`src/rtl/afe_buff_arbiter_if.sv`:
```
// Bundle between the AFE readout instances, the sample-buffer arbiter and its SRAM.
// master = requesters plus SRAM model, slave = arbiter.
interface afe_buff_arbiter_if #(
    parameter int unsigned NUM_RX     = 2,
    parameter int unsigned AWIDTH     = 10,
    parameter int unsigned DWIDTH     = 32,
    parameter int unsigned MEM_AWIDTH = 11
);
    logic [NUM_RX-1:0]             wr_valid_i;
    logic [NUM_RX-1:0][AWIDTH-1:0] wr_addr_i;
    logic [NUM_RX-1:0][DWIDTH-1:0] wr_data_i;
    logic [NUM_RX-1:0]             wr_ready_o;
    logic [NUM_RX-1:0]             rd_valid_i;
    logic [NUM_RX-1:0][AWIDTH-1:0] rd_addr_i;
    logic [NUM_RX-1:0]             rd_ready_o;
    logic [NUM_RX-1:0]             rd_rvalid_o;
    logic [DWIDTH-1:0]             rd_rdata_o;
    logic                          mem_req_o;
    logic                          mem_we_o;
    logic [MEM_AWIDTH-1:0]         mem_addr_o;
    logic [DWIDTH-1:0]             mem_wdata_o;
    logic [DWIDTH-1:0]             mem_rdata_i;
    logic                          starve_event_o;

    modport master (
        output wr_valid_i, wr_addr_i, wr_data_i, rd_valid_i, rd_addr_i, mem_rdata_i,
        input  wr_ready_o, rd_ready_o, rd_rvalid_o, rd_rdata_o, mem_req_o, mem_we_o,
        input  mem_addr_o, mem_wdata_o, starve_event_o
    );

    modport slave (
        input  wr_valid_i, wr_addr_i, wr_data_i, rd_valid_i, rd_addr_i, mem_rdata_i,
        output wr_ready_o, rd_ready_o, rd_rvalid_o, rd_rdata_o, mem_req_o, mem_we_o,
        output mem_addr_o, mem_wdata_o, starve_event_o
    );
endinterface

```
`src/rtl/afe_buff_arbiter.sv`:
```
// Single-port sample-buffer SRAM arbiter: write-priority round-robin with a
// read-starvation guard and one-cycle registered read return.
module afe_buff_arbiter #(
    parameter int unsigned NUM_RX          = 2,
    parameter int unsigned AWIDTH          = 10,
    parameter int unsigned DWIDTH          = 32,
    parameter int unsigned RD_STARVE_LIMIT = 8,
    parameter int unsigned CNT_WIDTH       = 4,
    localparam int unsigned IDW            = $clog2(NUM_RX),
    localparam int unsigned MEM_AWIDTH     = AWIDTH + IDW
) (
    input logic               clk_i,
    input logic               rst_ni,
    input logic               test_mode_i,
    afe_buff_arbiter_if.slave bus
);

    logic [IDW-1:0]       wr_rr_q, wr_rr_d, rd_rr_q, rd_rr_d;
    logic [CNT_WIDTH-1:0] wait_cnt_q, wait_cnt_d;
    logic [NUM_RX-1:0]    rd_rvalid_q;
    logic                 starve_event_q;

    logic                 any_wr, any_rd, starve;
    logic                 wr_gnt, rd_gnt;
    logic [IDW-1:0]       wr_idx, rd_idx;
    logic [NUM_RX-1:0]    wr_ready, rd_ready;
    logic                 unused_test_mode;

    assign unused_test_mode = test_mode_i;

    // First requester at or above ptr, wrapping; lowest offset wins.
    function automatic logic [IDW-1:0] rr_pick(input logic [NUM_RX-1:0] req,
                                               input logic [IDW-1:0]    ptr);
        logic [IDW-1:0] idx;
        int unsigned    c;
        idx = ptr;
        for (int unsigned k = NUM_RX; k > 0; k--) begin
            c = (32'(ptr) + k - 1) % NUM_RX;
            if (req[IDW'(c)]) idx = IDW'(c);
        end
        return idx;
    endfunction

    function automatic logic [IDW-1:0] rr_next(input logic [IDW-1:0] idx);
        return (idx == IDW'(NUM_RX - 1)) ? '0 : idx + 1'b1;
    endfunction

    always_comb begin
        any_wr = |bus.wr_valid_i;
        any_rd = |bus.rd_valid_i;
        starve = (RD_STARVE_LIMIT != 0) && (wait_cnt_q == CNT_WIDTH'(RD_STARVE_LIMIT)) && any_rd;
        // Grants are forced low while reset is held so every output reads 0.
        wr_gnt = rst_ni && any_wr && !starve;
        rd_gnt = rst_ni && any_rd && (starve || !any_wr);
        wr_idx = rr_pick(bus.wr_valid_i, wr_rr_q);
        rd_idx = rr_pick(bus.rd_valid_i, rd_rr_q);

        wr_ready = '0;
        rd_ready = '0;
        if (wr_gnt) wr_ready = NUM_RX'(1) << wr_idx;
        if (rd_gnt) rd_ready = NUM_RX'(1) << rd_idx;

        wr_rr_d = wr_gnt ? rr_next(wr_idx) : wr_rr_q;
        rd_rr_d = rd_gnt ? rr_next(rd_idx) : rd_rr_q;

        wait_cnt_d = wait_cnt_q;
        if (rd_gnt || !any_rd) begin
            wait_cnt_d = '0;
        end else if (wait_cnt_q != CNT_WIDTH'(RD_STARVE_LIMIT)) begin
            wait_cnt_d = wait_cnt_q + 1'b1;
        end
    end

    always_comb begin
        bus.wr_ready_o  = wr_ready;
        bus.rd_ready_o  = rd_ready;
        bus.mem_req_o   = wr_gnt || rd_gnt;
        bus.mem_we_o    = wr_gnt;
        bus.mem_addr_o  = '0;
        bus.mem_wdata_o = '0;
        if (wr_gnt) begin
            bus.mem_addr_o  = {wr_idx, bus.wr_addr_i[wr_idx]};
            bus.mem_wdata_o = bus.wr_data_i[wr_idx];
        end else if (rd_gnt) begin
            bus.mem_addr_o  = {rd_idx, bus.rd_addr_i[rd_idx]};
        end
        bus.rd_rvalid_o    = rd_rvalid_q;
        bus.rd_rdata_o     = (|rd_rvalid_q) ? bus.mem_rdata_i : '0;
        bus.starve_event_o = starve_event_q;
    end

    always_ff @(posedge clk_i or negedge rst_ni) begin
        if (!rst_ni) begin
            wr_rr_q        <= '0;
            rd_rr_q        <= '0;
            wait_cnt_q     <= '0;
            rd_rvalid_q    <= '0;
            starve_event_q <= 1'b0;
        end else begin
            wr_rr_q        <= wr_rr_d;
            rd_rr_q        <= rd_rr_d;
            wait_cnt_q     <= wait_cnt_d;
            rd_rvalid_q    <= rd_ready;
            starve_event_q <= starve;
        end
    end

endmodule

```
`src/flat_wrapper.sv`:
```
// flat-port wrapper written by rule: the top's interface ports become plain ports
module afe_buff_arbiter_flat 
#(
    parameter int unsigned NUM_RX          = 2,
    parameter int unsigned AWIDTH          = 10,
    parameter int unsigned DWIDTH          = 32,
    parameter int unsigned RD_STARVE_LIMIT = 8,
    parameter int unsigned CNT_WIDTH       = 4,
    localparam int unsigned IDW            = $clog2(NUM_RX),
    localparam int unsigned MEM_AWIDTH     = AWIDTH + IDW
)
  (clk_i, rst_ni, test_mode_i, bus_wr_valid_i, bus_wr_addr_i, bus_wr_data_i, bus_rd_valid_i, bus_rd_addr_i, bus_mem_rdata_i, bus_wr_ready_o, bus_rd_ready_o, bus_rd_rvalid_o, bus_rd_rdata_o, bus_mem_req_o, bus_mem_we_o, bus_mem_addr_o, bus_mem_wdata_o, bus_starve_event_o);
  afe_buff_arbiter_if #(.NUM_RX(NUM_RX), .AWIDTH(AWIDTH), .DWIDTH(DWIDTH), .MEM_AWIDTH(11)) bus_i ();
  input logic clk_i;
  input logic rst_ni;
  input logic test_mode_i;
  input wire logic [$bits(bus_i.wr_valid_i)-1:0] bus_wr_valid_i;
  input wire logic [$bits(bus_i.wr_addr_i)-1:0] bus_wr_addr_i;
  input wire logic [$bits(bus_i.wr_data_i)-1:0] bus_wr_data_i;
  input wire logic [$bits(bus_i.rd_valid_i)-1:0] bus_rd_valid_i;
  input wire logic [$bits(bus_i.rd_addr_i)-1:0] bus_rd_addr_i;
  input wire logic [$bits(bus_i.mem_rdata_i)-1:0] bus_mem_rdata_i;
  output wire logic [$bits(bus_i.wr_ready_o)-1:0] bus_wr_ready_o;
  output wire logic [$bits(bus_i.rd_ready_o)-1:0] bus_rd_ready_o;
  output wire logic [$bits(bus_i.rd_rvalid_o)-1:0] bus_rd_rvalid_o;
  output wire logic [$bits(bus_i.rd_rdata_o)-1:0] bus_rd_rdata_o;
  output wire logic [$bits(bus_i.mem_req_o)-1:0] bus_mem_req_o;
  output wire logic [$bits(bus_i.mem_we_o)-1:0] bus_mem_we_o;
  output wire logic [$bits(bus_i.mem_addr_o)-1:0] bus_mem_addr_o;
  output wire logic [$bits(bus_i.mem_wdata_o)-1:0] bus_mem_wdata_o;
  output wire logic [$bits(bus_i.starve_event_o)-1:0] bus_starve_event_o;
  assign bus_i.wr_valid_i = bus_wr_valid_i;
  assign bus_i.wr_addr_i = bus_wr_addr_i;
  assign bus_i.wr_data_i = bus_wr_data_i;
  assign bus_i.rd_valid_i = bus_rd_valid_i;
  assign bus_i.rd_addr_i = bus_rd_addr_i;
  assign bus_i.mem_rdata_i = bus_mem_rdata_i;
  assign bus_wr_ready_o = bus_i.wr_ready_o;
  assign bus_rd_ready_o = bus_i.rd_ready_o;
  assign bus_rd_rvalid_o = bus_i.rd_rvalid_o;
  assign bus_rd_rdata_o = bus_i.rd_rdata_o;
  assign bus_mem_req_o = bus_i.mem_req_o;
  assign bus_mem_we_o = bus_i.mem_we_o;
  assign bus_mem_addr_o = bus_i.mem_addr_o;
  assign bus_mem_wdata_o = bus_i.mem_wdata_o;
  assign bus_starve_event_o = bus_i.starve_event_o;
  afe_buff_arbiter #(.NUM_RX(NUM_RX), .AWIDTH(AWIDTH), .DWIDTH(DWIDTH), .RD_STARVE_LIMIT(RD_STARVE_LIMIT), .CNT_WIDTH(CNT_WIDTH)) u_core (.clk_i(clk_i), .rst_ni(rst_ni), .test_mode_i(test_mode_i), .bus(bus_i));
endmodule
```
`config.mk`:
```
export PLATFORM = ihp-sg13g2
export DESIGN_NAME = afe_buff_arbiter_flat
export DESIGN_NICKNAME = d
export VERILOG_FILES = /design/src/rtl/afe_buff_arbiter_if.sv /design/src/rtl/afe_buff_arbiter.sv /design/src/flat_wrapper.sv
export SDC_FILE = /design/constraint.sdc
export NUM_CORES = 1
export LEC_CHECK = 0
export ABC_CLOCK_PERIOD_IN_PS = 2100
export BUFFER_PORTS_ARGS = -buffer_cell sg13g2_buf_2
export CORE_MARGIN = 20
export CORE_UTILIZATION = 39
export CTS_CLUSTER_DIAMETER = 60
export CTS_CLUSTER_SIZE = 4
export DETAILED_ROUTE_END_ITERATION = 7
export PLACE_DENSITY = 0.88
export SETUP_SLACK_MARGIN = 0.4
export SLEW_MARGIN = 20
export SYNTH_ARGS = -nofsm -noshare
export SYNTH_HDL_FRONTEND = slang
export SYNTH_SLANG_ARGS = --single-unit
export TNS_END_PERCENT = 20
```
`constraint.sdc`:
```
create_clock -name clk_i -period 2.1 [get_ports clk_i]
set_clock_uncertainty 0.05 [all_clocks]
set_input_delay 0.42 -clock clk_i [delete_from_list [all_inputs] [get_ports clk_i]]
set_output_delay 0.42 -clock clk_i [all_outputs]
set_load 0.1 [all_outputs]
```
`ihp-sg13g2_excerpts/config.mk`:
```
# From ihp-sg13g2/config.mk (excerpt)
# A value set with ?= is a default, which the design's own settings replace.
export DONT_USE_CELLS += \
sg13g2_lgcp_1 \
sg13g2_sighold \
sg13g2_slgcp_1 \
sg13g2_dfrbp_2
export CORE_MARGIN ?= 17.5
export PLACE_DENSITY ?= 0.65
export MIN_ROUTING_LAYER    ?= Metal2
export MAX_ROUTING_LAYER    ?= Metal5
```
`ihp-sg13g2_excerpts/tech.lef`:
```
# From ihp-sg13g2/lef/sg13g2_tech.lef (excerpt)
LAYER Metal1
  TYPE ROUTING ;
  DIRECTION HORIZONTAL ;
  PITCH 0.42 ;
  WIDTH 0.16 ;
END Metal1
LAYER Metal2
  TYPE ROUTING ;
  DIRECTION VERTICAL ;
  PITCH 0.48 ;
  WIDTH 0.20 ;
END Metal2
LAYER Metal3
  TYPE ROUTING ;
  DIRECTION HORIZONTAL ;
  PITCH 0.42 ;
  WIDTH 0.20 ;
END Metal3
LAYER Metal4
  TYPE ROUTING ;
  DIRECTION VERTICAL ;
  PITCH 0.48 ;
  WIDTH 0.20 ;
END Metal4
LAYER Metal5
  TYPE ROUTING ;
  DIRECTION HORIZONTAL ;
  PITCH 0.42 ;
  WIDTH 0.20 ;
END Metal5
# From ihp-sg13g2/lef/sg13g2_stdcell.lef (excerpt)
SITE CoreSite
  CLASS CORE ;
  SIZE 0.48 BY 3.78 ;
END CoreSite
```
`ihp-sg13g2_excerpts/setRC.tcl`:
```
# From ihp-sg13g2/setRC.tcl (excerpt)
# kohm/um and pF/um, for estimates until the routed wires are extracted.
set_layer_rc -layer Metal2 -resistance 2.53519E-03 -capacitance 1.69121E-04
set_layer_rc -layer Metal3 -resistance 1.54329E-03 -capacitance 1.82832E-04
set_layer_rc -layer Metal4 -resistance 6.31424E-04 -capacitance 1.66454E-04
set_layer_rc -layer Metal5 -resistance 6.84051E-04 -capacitance 8.57431E-05
set_wire_rc -signal -resistance 2.07259E-03 -capacitance 1.73072E-04
set_wire_rc -clock -resistance 2.48603E-03 -capacitance 1.44812E-04
```
`ihp-sg13g2_excerpts/cells.lib`:
```
/* An excerpt, not the whole library; the values are those that the flow read. Cells: for some kinds
   of gate, the type with the most total area after synthesis (run 1). Some cells of the worst setup
   path after synthesis (run 1) are included. Some of that path's arcs have their delay table, with
   only the index points near the path's slews and loads. Where several tables fit an arc's edges,
   the slowest sets its delay; tables that set no delay on this path are left out. Everything else
   is left out. */
/* ihp-sg13g2/lib/sg13g2_stdcell_typ_1p20V_25C.lib */
library (sg13g2_stdcell_typ_1p20V_25C) {
  delay_model : table_lookup;
  capacitive_load_unit (1,pf);
  leakage_power_unit : "1pW";
  time_unit : "1ns";
  voltage_unit : "1V";
  nom_temperature : 25;
  nom_voltage : 1.2;
  operating_conditions (sg13g2_stdcell_typ_1p20V_25C) {
    process : 1;
    temperature : 25;
    voltage : 1.2;
  }
  lu_table_template (TIMING_DELAY_7x7ds1) {
    variable_1 : input_net_transition;
    variable_2 : total_output_net_capacitance;
  }
  cell (sg13g2_a22oi_1) {
    area : 10.8486;
    cell_leakage_power : 138.865;
    pin (Y) {
      direction : "output";
      function : "!((A1*A2)+(B1*B2))";
    }
    pin (A1) {
      direction : "input";
      capacitance : 0.00310361;
    }
    pin (A2) {
      direction : "input";
      capacitance : 0.00309569;
    }
    pin (B1) {
      direction : "input";
      capacitance : 0.00303787;
    }
    pin (B2) {
      direction : "input";
      capacitance : 0.00301539;
    }
  }
  cell (sg13g2_and2_1) {
    area : 9.072;
    cell_leakage_power : 137.61;
    pin (X) {
      direction : "output";
      function : "(A*B)";
    }
    pin (A) {
      direction : "input";
      capacitance : 0.00254256;
    }
    pin (B) {
      direction : "input";
      capacitance : 0.00253612;
    }
  }
  cell (sg13g2_buf_1) {
    area : 7.2576;
    pin (X) {
      direction : "output";
      function : "A";
      timing () {
        related_pin : "A";
        timing_sense : positive_unate;
        timing_type : combinational;
        cell_rise (TIMING_DELAY_7x7ds1) {
          index_1 ("0.0186, 0.0966");
          index_2 ("0.0234, 0.039, 0.0648");
          values ( \
            "0.115315, 0.158891, 0.230819", \
            "0.149228, 0.192875, 0.26469" \
          );
        }
      }
    }
    pin (A) {
      direction : "input";
      capacitance : 0.00226339;
    }
  }
  cell (sg13g2_buf_4) {
    area : 14.5152;
    pin (X) {
      direction : "output";
      function : "A";
      timing () {
        related_pin : "A";
        timing_sense : positive_unate;
        timing_type : combinational;
        cell_fall (TIMING_DELAY_7x7ds1) {
          index_1 ("0.0186, 0.0966, 0.174");
          index_2 ("0.001, 0.0936, 0.156");
          values ( \
            "0.0624446, 0.126646, 0.162059", \
            "0.0998451, 0.165055, 0.200625", \
            "0.124525, 0.191821, 0.227359" \
          );
        }
      }
    }
    pin (A) {
      direction : "input";
      capacitance : 0.00370215;
    }
  }
  cell (sg13g2_dfrbpq_1) {
    area : 48.9888;
    cell_leakage_power : 510.516;
    pin (Q) {
      direction : "output";
      function : "IQ";
    }
    pin (CLK) {
      direction : "input";
      capacitance : 0.00276968;
    }
    pin (D) {
      direction : "input";
      capacitance : 0.00141962;
    }
    pin (RESET_B) {
      direction : "input";
      capacitance : 0.00508666;
    }
    ff (IQ,IQN) {
      clear : "RESET_B'";
      clocked_on : "CLK";
      next_state : "D";
    }
  }
  cell (sg13g2_mux2_1) {
    area : 18.144;
    pin (X) {
      direction : "output";
      function : "(!S*A0)+(S*A1)";
      timing () {
        related_pin : "S";
        timing_sense : negative_unate;
        timing_type : combinational;
        when : "(A0 * !A1)";
        cell_fall (TIMING_DELAY_7x7ds1) {
          index_1 ("0.0966, 0.174");
          index_2 ("0.001, 0.0234");
          values ( \
            "0.171992, 0.237997", \
            "0.193266, 0.259153" \
          );
        }
      }
    }
    pin (A0) {
      direction : "input";
      capacitance : 0.00278055;
    }
    pin (A1) {
      direction : "input";
      capacitance : 0.00288461;
    }
    pin (S) {
      direction : "input";
      capacitance : 0.00505031;
    }
  }
  cell (sg13g2_nor2_2) {
    area : 10.8864;
    cell_leakage_power : 165.861;
    pin (Y) {
      direction : "output";
      function : "!(A+B)";
    }
    pin (A) {
      direction : "input";
      capacitance : 0.00580332;
    }
    pin (B) {
      direction : "input";
      capacitance : 0.00560432;
    }
  }
  cell (sg13g2_o21ai_1) {
    area : 9.072;
    pin (Y) {
      direction : "output";
      function : "!((A1+A2)*B1)";
      timing () {
        related_pin : "A1";
        timing_sense : negative_unate;
        timing_type : combinational;
        cell_rise (TIMING_DELAY_7x7ds1) {
          index_1 ("0.0186, 0.0966");
          index_2 ("0.001, 0.0234");
          values ( \
            "0.0668415, 0.223627", \
            "0.0953483, 0.256032" \
          );
        }
      }
      timing () {
        related_pin : "A2";
        timing_sense : negative_unate;
        timing_type : combinational;
        cell_rise (TIMING_DELAY_7x7ds1) {
          index_1 ("0.0186, 0.0966");
          index_2 ("0.0648, 0.108, 0.18");
          values ( \
            "0.501108, 0.797254, 1.29094", \
            "0.537206, 0.834034, 1.32767" \
          );
        }
      }
    }
    pin (A1) {
      direction : "input";
      capacitance : 0.00337155;
    }
    pin (A2) {
      direction : "input";
      capacitance : 0.0033406;
    }
    pin (B1) {
      direction : "input";
      capacitance : 0.00320963;
    }
  }
}
```
After elaboration in Yosys (flattened, before gate mapping). Cells that the tools add are included. Widths: inputs -> output; s select.

Add/subtract/negate cells: 11. Reduce and logical (&&, ||, !) cells: 15. Magnitude comparators: 6. Muxes and demuxes: 28. Divide/modulo/power cells: 0. Shifts and indexed selects: 2. Bitwise gates (word level): 0. $mul: 0. Eq/ne operators: 2.

Operators by type and width (count): $mux 32 (4); $mux 10 (4); $mux 11 (2); $mux 1 (14); $lt 1x2->1 const B (6); $mux 4 (2); $add 1x1->1 const B (6); $reduce_or 2->1 (3); $logic_and 1x1->1 (5); $add 4x1->4 const B (1); $eq 4x4->1 const B (1); $mux 2 (2); $ne 4x4->1 const B (1); $shl 1x1->2 const A (2); $sub 1x1->1 const B (4); $logic_not 1->1 (3); $logic_or 1x1->1 (3); $reduce_bool 2->1 (1).

RAM bits: 0. Input bits: 143. Latch bits: 0. Memory bits (read-only): 0. Bits in registers: 9. Logic and storage cells: 69. Memories kept: 0.

Logic depth before layout (Yosys ltp). Gate-level depths: netlist (run 1).

Word-level depth: 10. Depth in mapped cells: 7.

Least setup slack after synthesis (run 1). Ideal clock, no wire load.

Kind: input port to output port. From: in bus_wr_valid_i[1]. To: out bus_mem_addr_o[0]. Setup slack: -40 ps. Arrival: 1670 ps. Cell stages on the path: 5. Data required time: 1630 ps. Path through: buf_4 -> o21ai_1 -> buf_1 -> mux2_1 -> o21ai_1.

Cells in the longest elaborated chain, start to end: 7.

RTL lines: start: declaration (line flat_wrapper.sv:17) `input wire logic [$bits(bus_i.wr_valid_i)-1:0] bus_wr_valid_i;`; $mux 1 (not written as such) (2 in series) (line afe_buff_arbiter.sv:39) `if (req[IDW'(c)]) idx = IDW'(c);`; $mux 1 (2 in series) (line afe_buff_arbiter.sv:39); $mux 10 (not written as such) (2 in series) (line afe_buff_arbiter.sv:82) `bus.mem_addr_o = {wr_idx, bus.wr_addr_i[wr_idx]};`; $mux 11 (*) (line afe_buff_arbiter.sv:81) `if (wr_gnt) begin`; end: declaration (line flat_wrapper.sv:29) `output wire logic [$bits(bus_i.mem_addr_o)-1:0] bus_mem_addr_o;`.

Mark *: on every way between the ends. The rest lies on a longest branch, timed or not. The select of a mux whose other input is x is not followed.

Worst setup path after layout (run 1).
From: in bus_wr_valid_i[0]. To: out bus_mem_addr_o[3].

The elaborated chain is that of the path after synthesis.

Use of the excerpt's cells after synthesis (run 1).
Instances and area: dfrbpq_1 (count 9, total area 440.9 µm²); a22oi_1 (count 40, total area 433.9 µm²); nor2_2 (count 31, total area 337.5 µm²); and2_1 (count 19, total area 172.4 µm²); mux2_1 (count 6, total area 108.9 µm²); o21ai_1 (count 12, total area 108.9 µm²); buf_4 (count 5, total area 72.6 µm²); buf_1 (count 9, total area 65.3 µm²); other types (21) (count 125, total area 1208.4 µm²); total (count 256, total area 2948.7 µm²).

Slew, load and delay along the worst setup path after synthesis (run 1). Ideal clock, no wire load.

Kind: input port to output port. Input arrival: 0.4200 ns.

Arc by arc: buf_4 (pins A -> X, edges fall -> fall, slew at the input 0.0000 ns, fanout 10, load 0.0309 pF, arc delay 0.0742 ns); o21ai_1 (pins A1 -> Y, edges fall -> rise, slew at the input 0.0376 ns, fanout 1, load 0.0023 pF, arc delay 0.0829 ns); buf_1 (pins A -> X, edges rise -> rise, slew at the input 0.0629 ns, fanout 6, load 0.0306 pF, arc delay 0.1546 ns); mux2_1 (pins S -> X, edges rise -> fall, slew at the input 0.1328 ns, fanout 1, load 0.0032 pF, arc delay 0.1883 ns); o21ai_1 (pins A2 -> Y, edges fall -> rise, slew at the input 0.0355 ns, fanout 1, load 0.1000 pF, arc delay 0.7504 ns).

Arrival: 1.6703 ns. Data required time: 1.6300 ns. Setup slack: -0.0403 ns.

==> results of run 1 <==
[kinds of logic after synthesis]
logic type	share of synthesized area
AND/OR/NAND/NOR	0.449
AO/OA/AOI/OAI	0.231
buffers and inverters	0.124
flip-flops	0.150
multiplexers	0.0369
XOR/XNOR	0.00985
[worst paths after layout]
| path | cells after the start | end | slack [ns] |
|---|---|---|---|
| hold reg to reg | 1 | u_core.wait_cnt_q[0] | 0.29 |
| setup / recovery | 7 | bus_mem_addr_o[3] | 0.23 |
| setup reg to reg | 7 | u_core.wr_rr_q | 0.88 |
| max in group asynchronous | 3 | u_core.bus.rd_rvalid_o[0] | 1.11 |
| min in group asynchronous | 1 | u_core.wr_rr_q | 0.44 |
| hold / removal | 1 | u_core.wait_cnt_q[0] | 0.29 |
[power by group through the flow]
stage               Clock (mW)  Sequential (mW)  Combinational [mW]
floorplan                    0            0.300               0.641
finish                   0.102            0.304                1.28
global route             0.111            0.306                1.30
CTS                     0.0944            0.296                1.15
global placement             0            0.295                1.06
detailed placement           0            0.297                1.10
[Yosys cell counts (5+ instances only)]
| cell | n | area [sq um] |
|---|---|---|
| a21o_1 | 5 | 63.5 |
| a21oi_1 | 5 | 45.4 |
| and3_1 | 6 | 76.2 |
| nand3b_1 | 9 | 114 |
| nand3_1 | 10 | 90.7 |
| mux2_1 | 6 | 109 |
| a22oi_1 | 40 | 434 |
| buf_2 | 7 | 63.5 |
| nor2b_1 | 33 | 299 |
| o21ai_1 | 12 | 109 |
| inv_1 | 17 | 92.5 |
| nor2_2 | 31 | 337 |
| and2_1 | 19 | 172 |
| buf_1 | 9 | 65.3 |
| buf_4 | 5 | 72.6 |
| nor2_1 | 9 | 65.3 |
| dfrbpq_1 | 9 | 441 |
[sequential cells by signal, indices dropped and copies added, names as in the netlist]
| signal | count |
|---|---|
| u_core.wait_cnt_q | 4 |
| u_core.bus.rd_rvalid_o | 2 |
| u_core.bus.starve_event_o | 1 |
| u_core.rd_rr_q | 1 |
| u_core.wr_rr_q | 1 |
[per-layer routing]
metal	up-vias	track usage
Metal4	28	0.0484
Metal1	1433	-
Metal5	-	0
Metal2	1774	0.441
Metal3	541	0.216
[per-stage QoR]
step | instances | hold WS [ns]
floorplan | 256 | 0.226
global placement | 489 | 0.242
detailed placement | 489 | 0.251
CTS | 507 | 0.269
global route | 530 | 0.301
finish | 530 | 0.289
[area by class of cell]
cell class	instances	area [sq um]
Timing Repair Buffer	294	4240
Fill cell	64	156
Sequential cell	9	448
Clock buffer	3	43.5
Multi-Input combinational cell	206	2200
Inverter	17	92.5
Clock inverter	1	5.44
[what timing repair did]
item	in CTS	in global routing
resized for setup	42	30
endpoints found under the setup margin	48	60
pin swaps	17	21
setup buffers	14	23
==> summary.md, run 1 <==
| Metric | Value |
|---|---|
| Synth Area per Inst | `11.5 sq um` |
| Final core utilization | `0.978` |
| Final Power | `1.69 mW` |
| Crit. End Element | `output pin` |
| Internal power | `0.866 mW` |
| Bufs and invs on worst path | `3` |
| Register area share after synthesis | `0.150` |
| Starting Density | `0.411` |
| # rows | `22` |
| Chip Height | `roughly 130 um` |
| DP Area | `0.00632 sq mm` |
| Max-fanout violation count | `0` |
| Pre-CTS setup slack | `slightly above 0.04 ns` |
| Core Footprint | `0.00719 sq mm` |
| Metal4 routed WL | `4.89 mm` |
| Slew Viols, Final | `0` |
| Commonest non-fill, non-tap cell in the layout | `buf_2` |
| Top delay family on crit path | `buffers and inverters` |
| Psw | `0.820 mW` |
| Area Overhead vs Synth | `138%` |
| Final Hold Viols | `0` |
| CTS clk-pin slew, worst paths | `approximately 0.04 ns` |
| Sequential Power Share | `0.180` |
| Mapped Area | `about 0.0030 sq mm` |
| Layout cell share with drive strength beyond 1 | `0.587` |
| Bufs on Longest Clock Path | `2` |
| Die width | `roughly 130 um` |
| Leakage | `147 nW` |
| CTS buffer count | `3` |
| Worst-path cell chain | `buf_16 > nand2b_2 > o21ai_1 > buf_8 > mux2_1 > o21ai_1 > buf_16` |
| Vias in the first global route | `3,119` |
| R2r startpoint | `u_core.wait_cnt_q[0]` |
| Status | `completed` |
| CP startpoint kind | `input pin` |
| ANT cells | `0` |
| HP Class | `reg2reg` |
| DP HPWL | `between 10 and 15 mm` |
| Per-cell routed wire length | `approximately 45 um` |
| Syn Nets | `399` |
| Max IR drop VDD | `2.99 mV` |
| Max stage delay on crit path | `approximately 0.25 ns` |
| CTS tree | `built` |
| Final Instance Area | `0.00703 sq mm` |
| Setup crit start | `bus_wr_valid_i[0]` |
| CTS H-tree depth | `1` |
| Tot GR Track Use | `0.167` |
| DR pass1 iterations | `5` |
| Iteration-0 DRC Markers | `487` |
| RSZ-0062 raised after global routing | `true` |
| Total congestion overflow | `0` |
| Metal3 WL | `8.82 mm` |
| Metal2 WL | `9.83 mm` |
| Setup TNS | `0 ns` |
| Top FF cell, synth | `dfrbpq_1` |
| Later-pin clock latency in the skew report | `0.18 ns` |
| Drt via density | `slightly above 7` |
| Sw frac | `0.487` |
| DRC | `0` |
| Worst slew pin tran | `0.281 ns` |
| Commonest non-fill, non-tap cells in the layout | `buf_2, buf_1, a22oi_1` |
| HP Start | `u_core.wait_cnt_q[0]` |
| Post-Syn Instances | `256` |
| Fmax | `about 540 MHz` |
| Period utilization | `0.889` |
| Initial antenna violation count | `0` |
| Comb power frac | `0.759` |
| Global-route wire length before repair | `28.0 mm` |
| Tapcell Cnt | `0` |
| Setup violations, final | `0` |
| Routed wire length | `23.8 mm` |
| Slew HR | `0.888` |
| Max layer used | `Metal5` |
| Worst path arrival time | `1.40 ns` |
| Fin crit period | `1.87 ns` |
| IO Port Bufs | `225` |
| Root Driver | `buf_4` |
| Crit path max-delay cell type | `o21ai_1` |
| Total die area | `0.0161 sq mm` |
| NumNets Final | `674` |
| Synth cell types | `29` |
| GPL Wtd Cong | `0.672` |
| Crit path required time | `1.63 ns` |
| I/O pin count | `227` |
| Critical path type | `in2out` |
| Pwr per Cell Area | `240 mW/mm^2` |
| Routed Antenna Nets | `0` |
| Hold_buf cts | `0` |
| Largest net degree at the start of global routing | `9` |
| Clk pwr share | `0.060` |
| Synth Register Bits | `9` |
| Max Fanout on Critical Path | `6` |
| Ys Warns | `1` |
| Vias | `3,776` |
| TritonCTS Sinks | `9` |
| Final worst slack | `0.234 ns` |
| Max Cap Viol | `0` |
Power figures use the tool's default switching activity.
==> inputs of run 2 (changes only) <==
--- a/config.mk
+++ b/config.mk
@@ -5,10 +5,11 @@
 export SDC_FILE = /design/constraint.sdc
 export NUM_CORES = 1
 export LEC_CHECK = 0
+export ABC_AREA = 1
 export ABC_CLOCK_PERIOD_IN_PS = 2100
 export BUFFER_PORTS_ARGS = -buffer_cell sg13g2_buf_2
 export CORE_MARGIN = 20
-export CORE_UTILIZATION = 39
+export CORE_UTILIZATION = 38
 export CTS_CLUSTER_DIAMETER = 60
 export CTS_CLUSTER_SIZE = 4
 export DETAILED_ROUTE_END_ITERATION = 7
==> run 2 against run 1 <==
- the run now fails in global routing (5_1_grt)
- synthesized cell count grew 14%
- synthesized area is 4.9% lower
==> summary.md, run 2 <==
| Metric | Value |
|---|---|
| Status | `aborted with a tool error` |
| Fail Step | `global routing (5_1_grt)` |
| First Err | `[ERROR DPL-0033] detailed placement checks failed during check placement.` |
| Register area share after synthesis | `0.157 (+0.00766)` |
| DP HPWL | `15.1 mm (+1.0%)` |
| Synth Area per Inst | `9.61 sq um (-17%)` |
| Ys Warns | `1 (unchanged)` |
| Initial antenna violation count | `0` |
| Die width | `126 um (-0.83%)` |
| Starting Density | `0.395 (-0.0158)` |
| Most instantiated cells after synthesis | `inv_1, nor2b_1, o21ai_1, nand2_2, nor2_1` |
| Root Driver | `buf_4` |
| Synth top area cells | `nor2b_1, dfrbpq_1, inv_1` |
| I/O pin count | `227 (unchanged)` |
| Hold_buf cts | `0 (unchanged)` |
| Share of the synthesized area in the top cell type | `0.171 (+0.0219)` |
| TritonCTS Sinks | `9 (unchanged)` |
| Count leader, synth | `inv_1` |
| Yosys top cell by area | `nor2b_1` |
| Grt repair worst endpoint | `bus_mem_wdata_o[10]` |
| Syn Nets | `435 (+9.0%)` |
| Mapped Area | `0.00281 sq mm (-4.9%)` |
| # rows | `22 (unchanged)` |
| Inst Count DP | `531 (+8.6%)` |
| Top FF cell, synth | `dfrbpq_1` |
| CTS buffer count | `3 (unchanged)` |
| Bufs on Longest Clock Path | `2 (unchanged)` |
| GPL Wtd Cong | `0.664 (-1.2%)` |
| Synth cell types | `19 (-34%)` |
| Post-Syn Instances | `292 (+14%)` |
| Chip Height | `126 um (-0.83%)` |
| CTS H-tree depth | `1 (unchanged)` |
| Worst_ep kind | `output port` |
| Largest net degree at the start of global routing | `9` |
| Synth Register Bits | `9 (unchanged)` |
| IO Port Bufs | `225 (unchanged)` |
## run 2: cell count changes after synthesis, moves of 7 or more
cell	delta
nand2_2	+29
nand3b_1	-9
nor3_1	+18
nor2_1	+19
and2_1	-19
inv_1	+49
o21ai_1	+20
a22oi_1	-40
nor2b_1	+20
nand2_1	+16
nor2_2	-28
nand3_1	-7
## run 2: what timing repair did
item | CTS
pin swaps | 8
resized for setup | 30
setup buffers | 12
setup endpoints to repair | 48
hold endpoints to repair | 0
## run 2: stage by stage
stage	setup WS, ns	cell area [sq um]	util	hold slack, ns	TNS (ns)
2_1_floorplan	-0.461	2810	-	0.235	-14.49
3_3_place_gp	0.0201	6440	0.907	0.244	0
3_5_place_dp	-0.0967	6440	0.907	0.261	-1.39
4_1_cts	0.159	6770	0.953	0.272	0
## run 2: cells by family after synthesis
group / after synthesis / share of synthesized area
compound gates: 39 / 0.127
simple gates: 160 / 0.508
buf+inv: 83 / 0.202
flops: 9 / 0.157
xor+xnor: 1 / 0.00517
==> inputs of run 3 (changes only) <==
--- a/config.mk
+++ b/config.mk
@@ -8,13 +8,10 @@
 export ABC_AREA = 1
 export ABC_CLOCK_PERIOD_IN_PS = 2100
 export BUFFER_PORTS_ARGS = -buffer_cell sg13g2_buf_2
-export CORE_MARGIN = 20
-export CORE_UTILIZATION = 38
-export CTS_CLUSTER_DIAMETER = 60
-export CTS_CLUSTER_SIZE = 4
+export CORE_AREA = 20 20 111 114
 export DETAILED_ROUTE_END_ITERATION = 7
-export PLACE_DENSITY = 0.88
-export SETUP_SLACK_MARGIN = 0.4
+export DIE_AREA = 0 0 131 134
+export PLACE_DENSITY_LB_ADDON = 0.15
 export SLEW_MARGIN = 20
 export SYNTH_ARGS = -nofsm -noshare
 export SYNTH_HDL_FRONTEND = slang
==> run 3 against run 2 <==
- the run now ends clean
- synthesized area is the same
- synthesized cell count stayed put
==> summary.md, run 3 <==
| Metric | Value |
|---|---|
| Most instantiated cells after synthesis | `inv_1, nor2b_1, o21ai_1, nand2_2, nor2_1` |
| Initial antenna violation count | `0` |
| HP Class | `reg2reg` |
| Routed Antenna Nets | `0` |
| DR pass1 iterations | `4` |
| Synth top area cells | `nor2b_1, dfrbpq_1, inv_1` |
| Period utilization | `0.980` |
| GPL Wtd Cong | `0.641 (-3.4%)` |
| Metal2 WL | `7.11 mm` |
| Die width | `131 um (+4.0%)` |
| Sequential Power Share | `0.175` |
| Syn Nets | `435 (unchanged)` |
| Setup TNS | `0 ns` |
| Slew HR | `0.900` |
| Tot GR Track Use | `0.101` |
| DP Area | `0.00655 sq mm (+1.7%)` |
| Final Hold Viols | `0` |
| Comb power frac | `0.766` |
| Max reg flops | `4` |
| Global-route wire length before repair | `18.9 mm` |
| Layout cell share with drive strength beyond 1 | `0.506` |
| Total die area | `0.0176 sq mm` |
| Max Fanout on Critical Path | `8` |
| Clk pwr share | `0.059` |
| Psw | `0.726 mW` |
| Final worst slack | `0.0425 ns` |
| Crit. End Element | `output pin` |
| Commonest non-fill, non-tap cell in the layout | `buf_2` |
| Multi-input logic area | `~0.0018 sq mm` |
| Fmax | `486 MHz` |
| Iteration-0 DRC Markers | `roughly 90` |
| ANT cells | `0` |
| Fin crit period | `2.06 ns` |
| Metal3 WL | `6.32 mm` |
| Chip Height | `134 um (+6.4%)` |
| Commonest non-fill, non-tap cells in the layout | `buf_2, inv_1, nor2b_1` |
| Routed wire length | `between 10 and 15 mm` |
| Pre-CTS setup slack | `0.000854 ns (+0.0975 ns)` |
| CTS tree | `built` |
| IO Port Bufs | `225 (unchanged)` |
| Share of the synthesized area in the top cell type | `0.171 (unchanged)` |
| Max Cap Viol | `0` |
| Layout fillers | `339` |
| Slew Viols, Final | `0` |
| DP HPWL | `12.7 mm (-16%)` |
| Per-cell routed wire length | `25.3 um` |
| Max IR drop VDD | `about 2.3 mV` |
| Synth cell types | `19 (unchanged)` |
| Crit path required time | `1.63 ns` |
| I/O pin count | `227 (unchanged)` |
| Register area | `441 sq um` |
| RSZ-0062 raised after global routing | `true` |
| Top FF cell, synth | `dfrbpq_1` |
| Internal power | `0.853 mW` |
| TritonCTS Sinks | `9 (unchanged)` |
| CP startpoint kind | `input pin` |
| Worst path arrival time | `1.59 ns` |
| CTS buffer count | `3 (unchanged)` |
| Register area share after synthesis | `0.157 (unchanged)` |
| Mapped Area | `0.00281 sq mm (unchanged)` |
| Leakage | `200 nW` |
| Setup violations, final | `0` |
| Tapcell Cnt | `0` |
| WHS | `0.268 ns` |
| Biggest register | `u_core.wait_cnt_q` |
| Final Instance Area | `0.00664 sq mm` |
| Starting Density | `0.341 (-0.0540)` |
| Ys Warns | `1 (unchanged)` |
| Drt via density | `4.56` |
| Vias | `2,443` |
| Sw frac | `0.460` |
| Vias in the first global route | `about 2.4k` |
| Core Footprint | `0.00823 sq mm` |
| Bufs on Longest Clock Path | `2 (unchanged)` |
| Metal4 routed WL | `123 um` |
| # rows | `24 (+9.1%)` |
| Synth Area per Inst | `9.61 sq um (unchanged)` |
| Area Overhead vs Synth | `137%` |
| Later-pin clock latency in the skew report | `around 0.17 ns` |
| Critical path type | `in2out` |
| CTS H-tree depth | `1 (unchanged)` |
| Count leader, synth | `inv_1` |
| NumNets Final | `680` |
| Final core utilization | `0.807` |
| Worst slew pin tran | `0.251 ns` |
| Synth Register Bits | `9 (unchanged)` |
| Post-Syn Instances | `292 (unchanged)` |
| Status | `completed` |
| Yosys top cell by area | `nor2b_1` |
| Pwr per Cell Area | `238 mW/mm^2` |
| DRC | `0` |
| Total congestion overflow | `0` |
| CTS clk-pin slew, worst paths | `0.04 ns` |
| Max-fanout violation count | `0` |
| Root Driver | `buf_4` |
| Largest net degree at the start of global routing | `9` |
-- run 3: cell counts after synthesis --
Identical to the previous run, type by type.
-- run 3: per-stage QoR --
step / instances / total power [mW]
final: 536 / 1.58
after global routing: 536 / 1.63
after CTS: 535 / 1.58
after detailed placement: 530 / 1.49
after global placement: 530 / 1.47
after floorplan: 292 / 0.893
-- run 3: what timing repair did --
| item | CTS | global route |
|---|---|---|
| endpoints found under the hold margin | 0 | 0 |
| resized for setup | 0 | 4 |
| endpoints found under the setup margin | 1 | 39 |
| pin swaps | 1 | 2 |
| hold buffers | 0 | 0 |
| setup buffers | 1 | 1 |
-- run 3: final timing paths --
| path | startpoint | end | slack (ns) | cells after the start |
|---|---|---|---|---|
| worst max register to register | u_core.wait_cnt_q[2] | u_core.rd_rr_q | 0.99 | 8 |
| max in group asynchronous | rst_ni | u_core.wait_cnt_q[2] | 1.33 | 2 |
| worst min-delay path | u_core.wr_rr_q | u_core.wr_rr_q | 0.27 | 2 |
| min in group asynchronous | rst_ni | u_core.bus.rd_rvalid_o[0] | 0.42 | 1 |
| worst min register to register | u_core.wr_rr_q | u_core.wr_rr_q | 0.27 | 2 |
| worst max-delay path | bus_rd_valid_i[0] | bus_mem_wdata_o[17] | 0.04 | 10 |
-- run 3: cell families (layout without fill, tap and decap cells) --
family,count (synthesis),in the layout,synth area share
compound gates,39,39,0.127
buf+inv,83,327,0.202
simple gates,160,160,0.508
xor+xnor,1,1,0.00517
flops,9,9,0.157
-- run 3: critical path: stages --
cell	delay, ns
buf_2	0.06
nor2_2	0.07
nor2_1	0.06
nand2_2	0.05
nand3_1	0.16
nor2_2	0.10
inv_2	0.08
buf_1	0.16
o21ai_1	0.26
buf_16	0.16
-- run 3: layer usage --
metal	track usage	part of all wire
Metal4	0	0.0091
Metal5	0	0
Metal3	0.167	0.47
Metal2	0.246	0.52
-- run 3: cell type report --
cell class                      count  share of cell area
Sequential cell                     9              0.0664
Clock buffer                        3             0.00656
Inverter                           67              0.0555
Timing Repair Buffer              256               0.600
Multi-Input combinational cell    200               0.270
Clock inverter                      1            0.000820
-- run 3: power groups by stage --
stage | Combinational, mW | Clock [mW] | Sequential, mW
2_1_floorplan | 0.609 | 0 | 0.284
3_3_place_gp | 1.19 | 0 | 0.278
3_5_place_dp | 1.21 | 0 | 0.279
4_1_cts | 1.21 | 0.0933 | 0.277
5_1_grt | 1.25 | 0.0993 | 0.279
6_report | 1.21 | 0.0927 | 0.277
==> inputs of run 4 (changes only) <==
==> constraint.sdc (replaced) <==
create_clock -name clk_i -period 2.1 [get_ports clk_i]
set_clock_uncertainty 0.05 [all_clocks]
set_input_delay 0.42 -clock clk_i [delete_from_list [all_inputs] [get_ports clk_i]]
set_output_delay 0.42 -clock clk_i [all_outputs]
set_load 0.005 [all_outputs]
==> run 4 against run 3 <==
- hold slack worse by 0.0015 ns
- combinational power shrank 66%
- cell count is 1.1% lower
- clock power rose by 2.7%
- utilization fell by 20 points
- flip-flop and latch count unchanged
- critical path depth grew 1
- clock-buffer cell count unchanged
==> summary.md, run 4 (same netlist as run 3, synthesis figures left out) <==
| Metric | Value |
|---|---|
| Status | `completed` |
| R2r startpoint | `u_core.wait_cnt_q[2]` |
| DR pass1 iterations | `4 (unchanged)` |
| DP Area | `0.00491 sq mm (-25%)` |
| Max stage delay on crit path | `0.16 ns (-0.10 ns)` |
| Vias in the first global route | `2,415 (-0.21%)` |
| RSZ-0062 raised after global routing | `false` |
| HP Start | `u_core.wr_rr_q` |
| Reg-to-Reg End | `u_core.rd_rr_q` |
| Fmax | `517 MHz (+6.4%)` |
| CTS tree | `built` |
| Post-CTS sizing | `0 (unchanged)` |
| CTS buffer count | `3 (unchanged)` |
| # rows | `24 (unchanged)` |
| Total die area | `0.0176 sq mm (unchanged)` |
| Setup violations, final | `0 (unchanged)` |
| Final Power | `0.780 mW (-51%)` |
| Chip Height | `134 um (unchanged)` |
| Starting Density | `0.341 (unchanged)` |
| HP Class | `reg2reg` |
| CTS clk-pin slew, worst paths | `0.04 ns (about the same)` |
| Period utilization | `0.921 (-0.0589)` |
| Initial antenna violation count | `0 (unchanged)` |
| Die width | `131 um (unchanged)` |
| Pwr per Cell Area | `157 mW/mm^2 (-34%)` |
| ANT cells | `0 (unchanged)` |
| Final Instance Area | `0.00496 sq mm (-25%)` |
| Layout fillers | `521 (+54%)` |
| Routed wire length | `12.1 mm (-11%)` |
| Pre-CTS setup slack | `0.158 ns (+0.157 ns)` |
| Drt via density | `4.47 (-1.9%)` |
| Tapcell Cnt | `0 (unchanged)` |
| Root Driver | `buf_4` |
| NumNets Final | `674 (-0.88%)` |
| GPL Wtd Cong | `0.639 (-0.30%)` |
| CP startpoint kind | `input pin` |
| Finished Layout Cells | `530 (-1.1%)` |
| Commonest non-fill, non-tap cell in the layout | `buf_2` |
| Slew Viols, Final | `0 (unchanged)` |
| Slew HR | `0.872 (-0.0281)` |
| Crit path required time | `1.63 ns (about the same)` |
| TritonCTS Sinks | `9 (unchanged)` |
| Bufs on Longest Clock Path | `2 (unchanged)` |
| CTS H-tree depth | `1 (unchanged)` |
| Postcts setup bufs | `0 (-1)` |
| Critical path type | `in2out` |
| Max Fanout on Critical Path | `8 (unchanged)` |
| Max-fanout violation count | `0 (unchanged)` |
| Fin crit period | `1.93 ns (-0.124 ns)` |
| Hold path endpoint | `u_core.wr_rr_q` |
| Final Hold Viols | `0 (unchanged)` |
| Crit path max-delay cell type | `buf_1` |
| Max Cap Viol | `0 (unchanged)` |
| Worst slew pin tran | `0.322 ns (+0.0704 ns)` |
| Leakage | `233 nW (+16%)` |
| Inst Count DP | `526 (-0.75%)` |
| Total congestion overflow | `0 (unchanged)` |
| Tot GR Track Use | `0.0910 (-0.00982)` |
| FF-to-FF setup slack | `1.05 ns (+0.06 ns)` |
| Max reg flops | `4 (unchanged)` |
| Setup TNS | `0 ns (unchanged)` |
| Global-route wire length before repair | `17.4 mm (-8.0%)` |
| Top delay family on crit path | `buffers and inverters` |
| Hold Path Stages | `2 (unchanged)` |
| Per-cell routed wire length | `22.8 um (-9.8%)` |
| Core Footprint | `0.00823 sq mm (unchanged)` |
| Largest net degree at the start of global routing | `9 (unchanged)` |
| Biggest register | `u_core.wait_cnt_q` |
| Worst path arrival time | `1.46 ns (-0.13 ns)` |
| Bufs and invs on worst path | `5 (+1)` |
| Crit. End Element | `output pin` |
| Area Overhead vs Synth | `76.8%` |
| R2R cell count | `8 (unchanged)` |
| DRC | `0 (unchanged)` |
| DP HPWL | `11.0 mm (-13%)` |
| Hold_buf cts | `0 (unchanged)` |
| Later-pin clock latency in the skew report | `0.17 ns (about the same)` |
| Commonest non-fill, non-tap cells in the layout | `buf_2, inv_1, nor2b_1` |
| Routed Antenna Nets | `0 (unchanged)` |
| Layout cell share with drive strength beyond 1 | `0.506 (about the same)` |
| I/O pin count | `227 (unchanged)` |
| Iteration-0 DRC Markers | `96 (+4.3%)` |
| IO Port Bufs | `225 (unchanged)` |
| Max IR drop VDD | `1.96 mV (-15%)` |
| Worst-path cell chain | `buf_2 > nor2_2 > nor2_1 > nand2_2 > nand3_1 > buf_1 > nor2_2 > inv_2 > buf_1 > o21ai_1 > buf_2` |
| Final worst slack | `0.166 ns (+0.124 ns)` |
| Vias | `2,370 (-3.0%)` |
## run 4: changes by cell type in the layout (fill, tap and decap cells not counted)
cell | before | now
buf_1 | 23 | 19
buf_2 | 183 | 226
inv_1 | 66 | 67
buf_16 | 45 | 0
inv_2 | 2 | 1
## run 4: stage by stage
step | hold WS (ns) | utilization
3_5_place_dp | 0.255 | 0.597
6_report | 0.266 | 0.603
5_1_grt | 0.285 | 0.603
3_3_place_gp | 0.250 | 0.597
2_1_floorplan | 0.232 | -
4_1_cts | 0.267 | 0.603
## run 4: power by group
group | switching, mW | internal, mW | total [mW]
logic | 0.187 | 0.222 | 0.410
registers | 0.00900 | 0.266 | 0.275
clock network | 0.0412 | 0.0538 | 0.0952
## run 4: metal layers
layer / track usage / wire (um)
Metal2: 0.226 / 6400
Metal3: 0.148 / 5500
Metal4: 0 / 191
Metal5: 0 / 0
## run 4: worst max path at each step
stage                                  from                   to  slack, ns  depth (start not counted)
after floorplan           bus_rd_valid_i[0]  bus_mem_wdata_o[10]       0.54                          9
after CTS                 bus_rd_valid_i[0]  bus_mem_wdata_o[25]       0.16                         10
final                     bus_rd_valid_i[0]  bus_mem_wdata_o[25]       0.17                         11
after detailed placement  bus_rd_valid_i[0]  bus_mem_wdata_o[25]       0.16                         10
after global routing      bus_rd_valid_i[0]  bus_mem_wdata_o[25]       0.04                         11
after global placement    bus_rd_valid_i[0]  bus_mem_wdata_o[26]       0.18                         10
## run 4: tightest hold or removal path, cell delays in order (launching register included)
cell      delay (ns)
dfrbpq_1        0.18
inv_1           0.05
a21oi_1         0.05
## run 4: final cells by class
cell class / instances / area (sq um) / area share
timing repair buffer: 250 / 2310 / 0.465
clock buffer: 3 / 43.5 / 0.00878
inverter: 67 / 367 / 0.0739
clock inverter: 1 / 5.44 / 0.00110
sequential: 9 / 441 / 0.0889
multi-input combinational: 200 / 1800 / 0.362
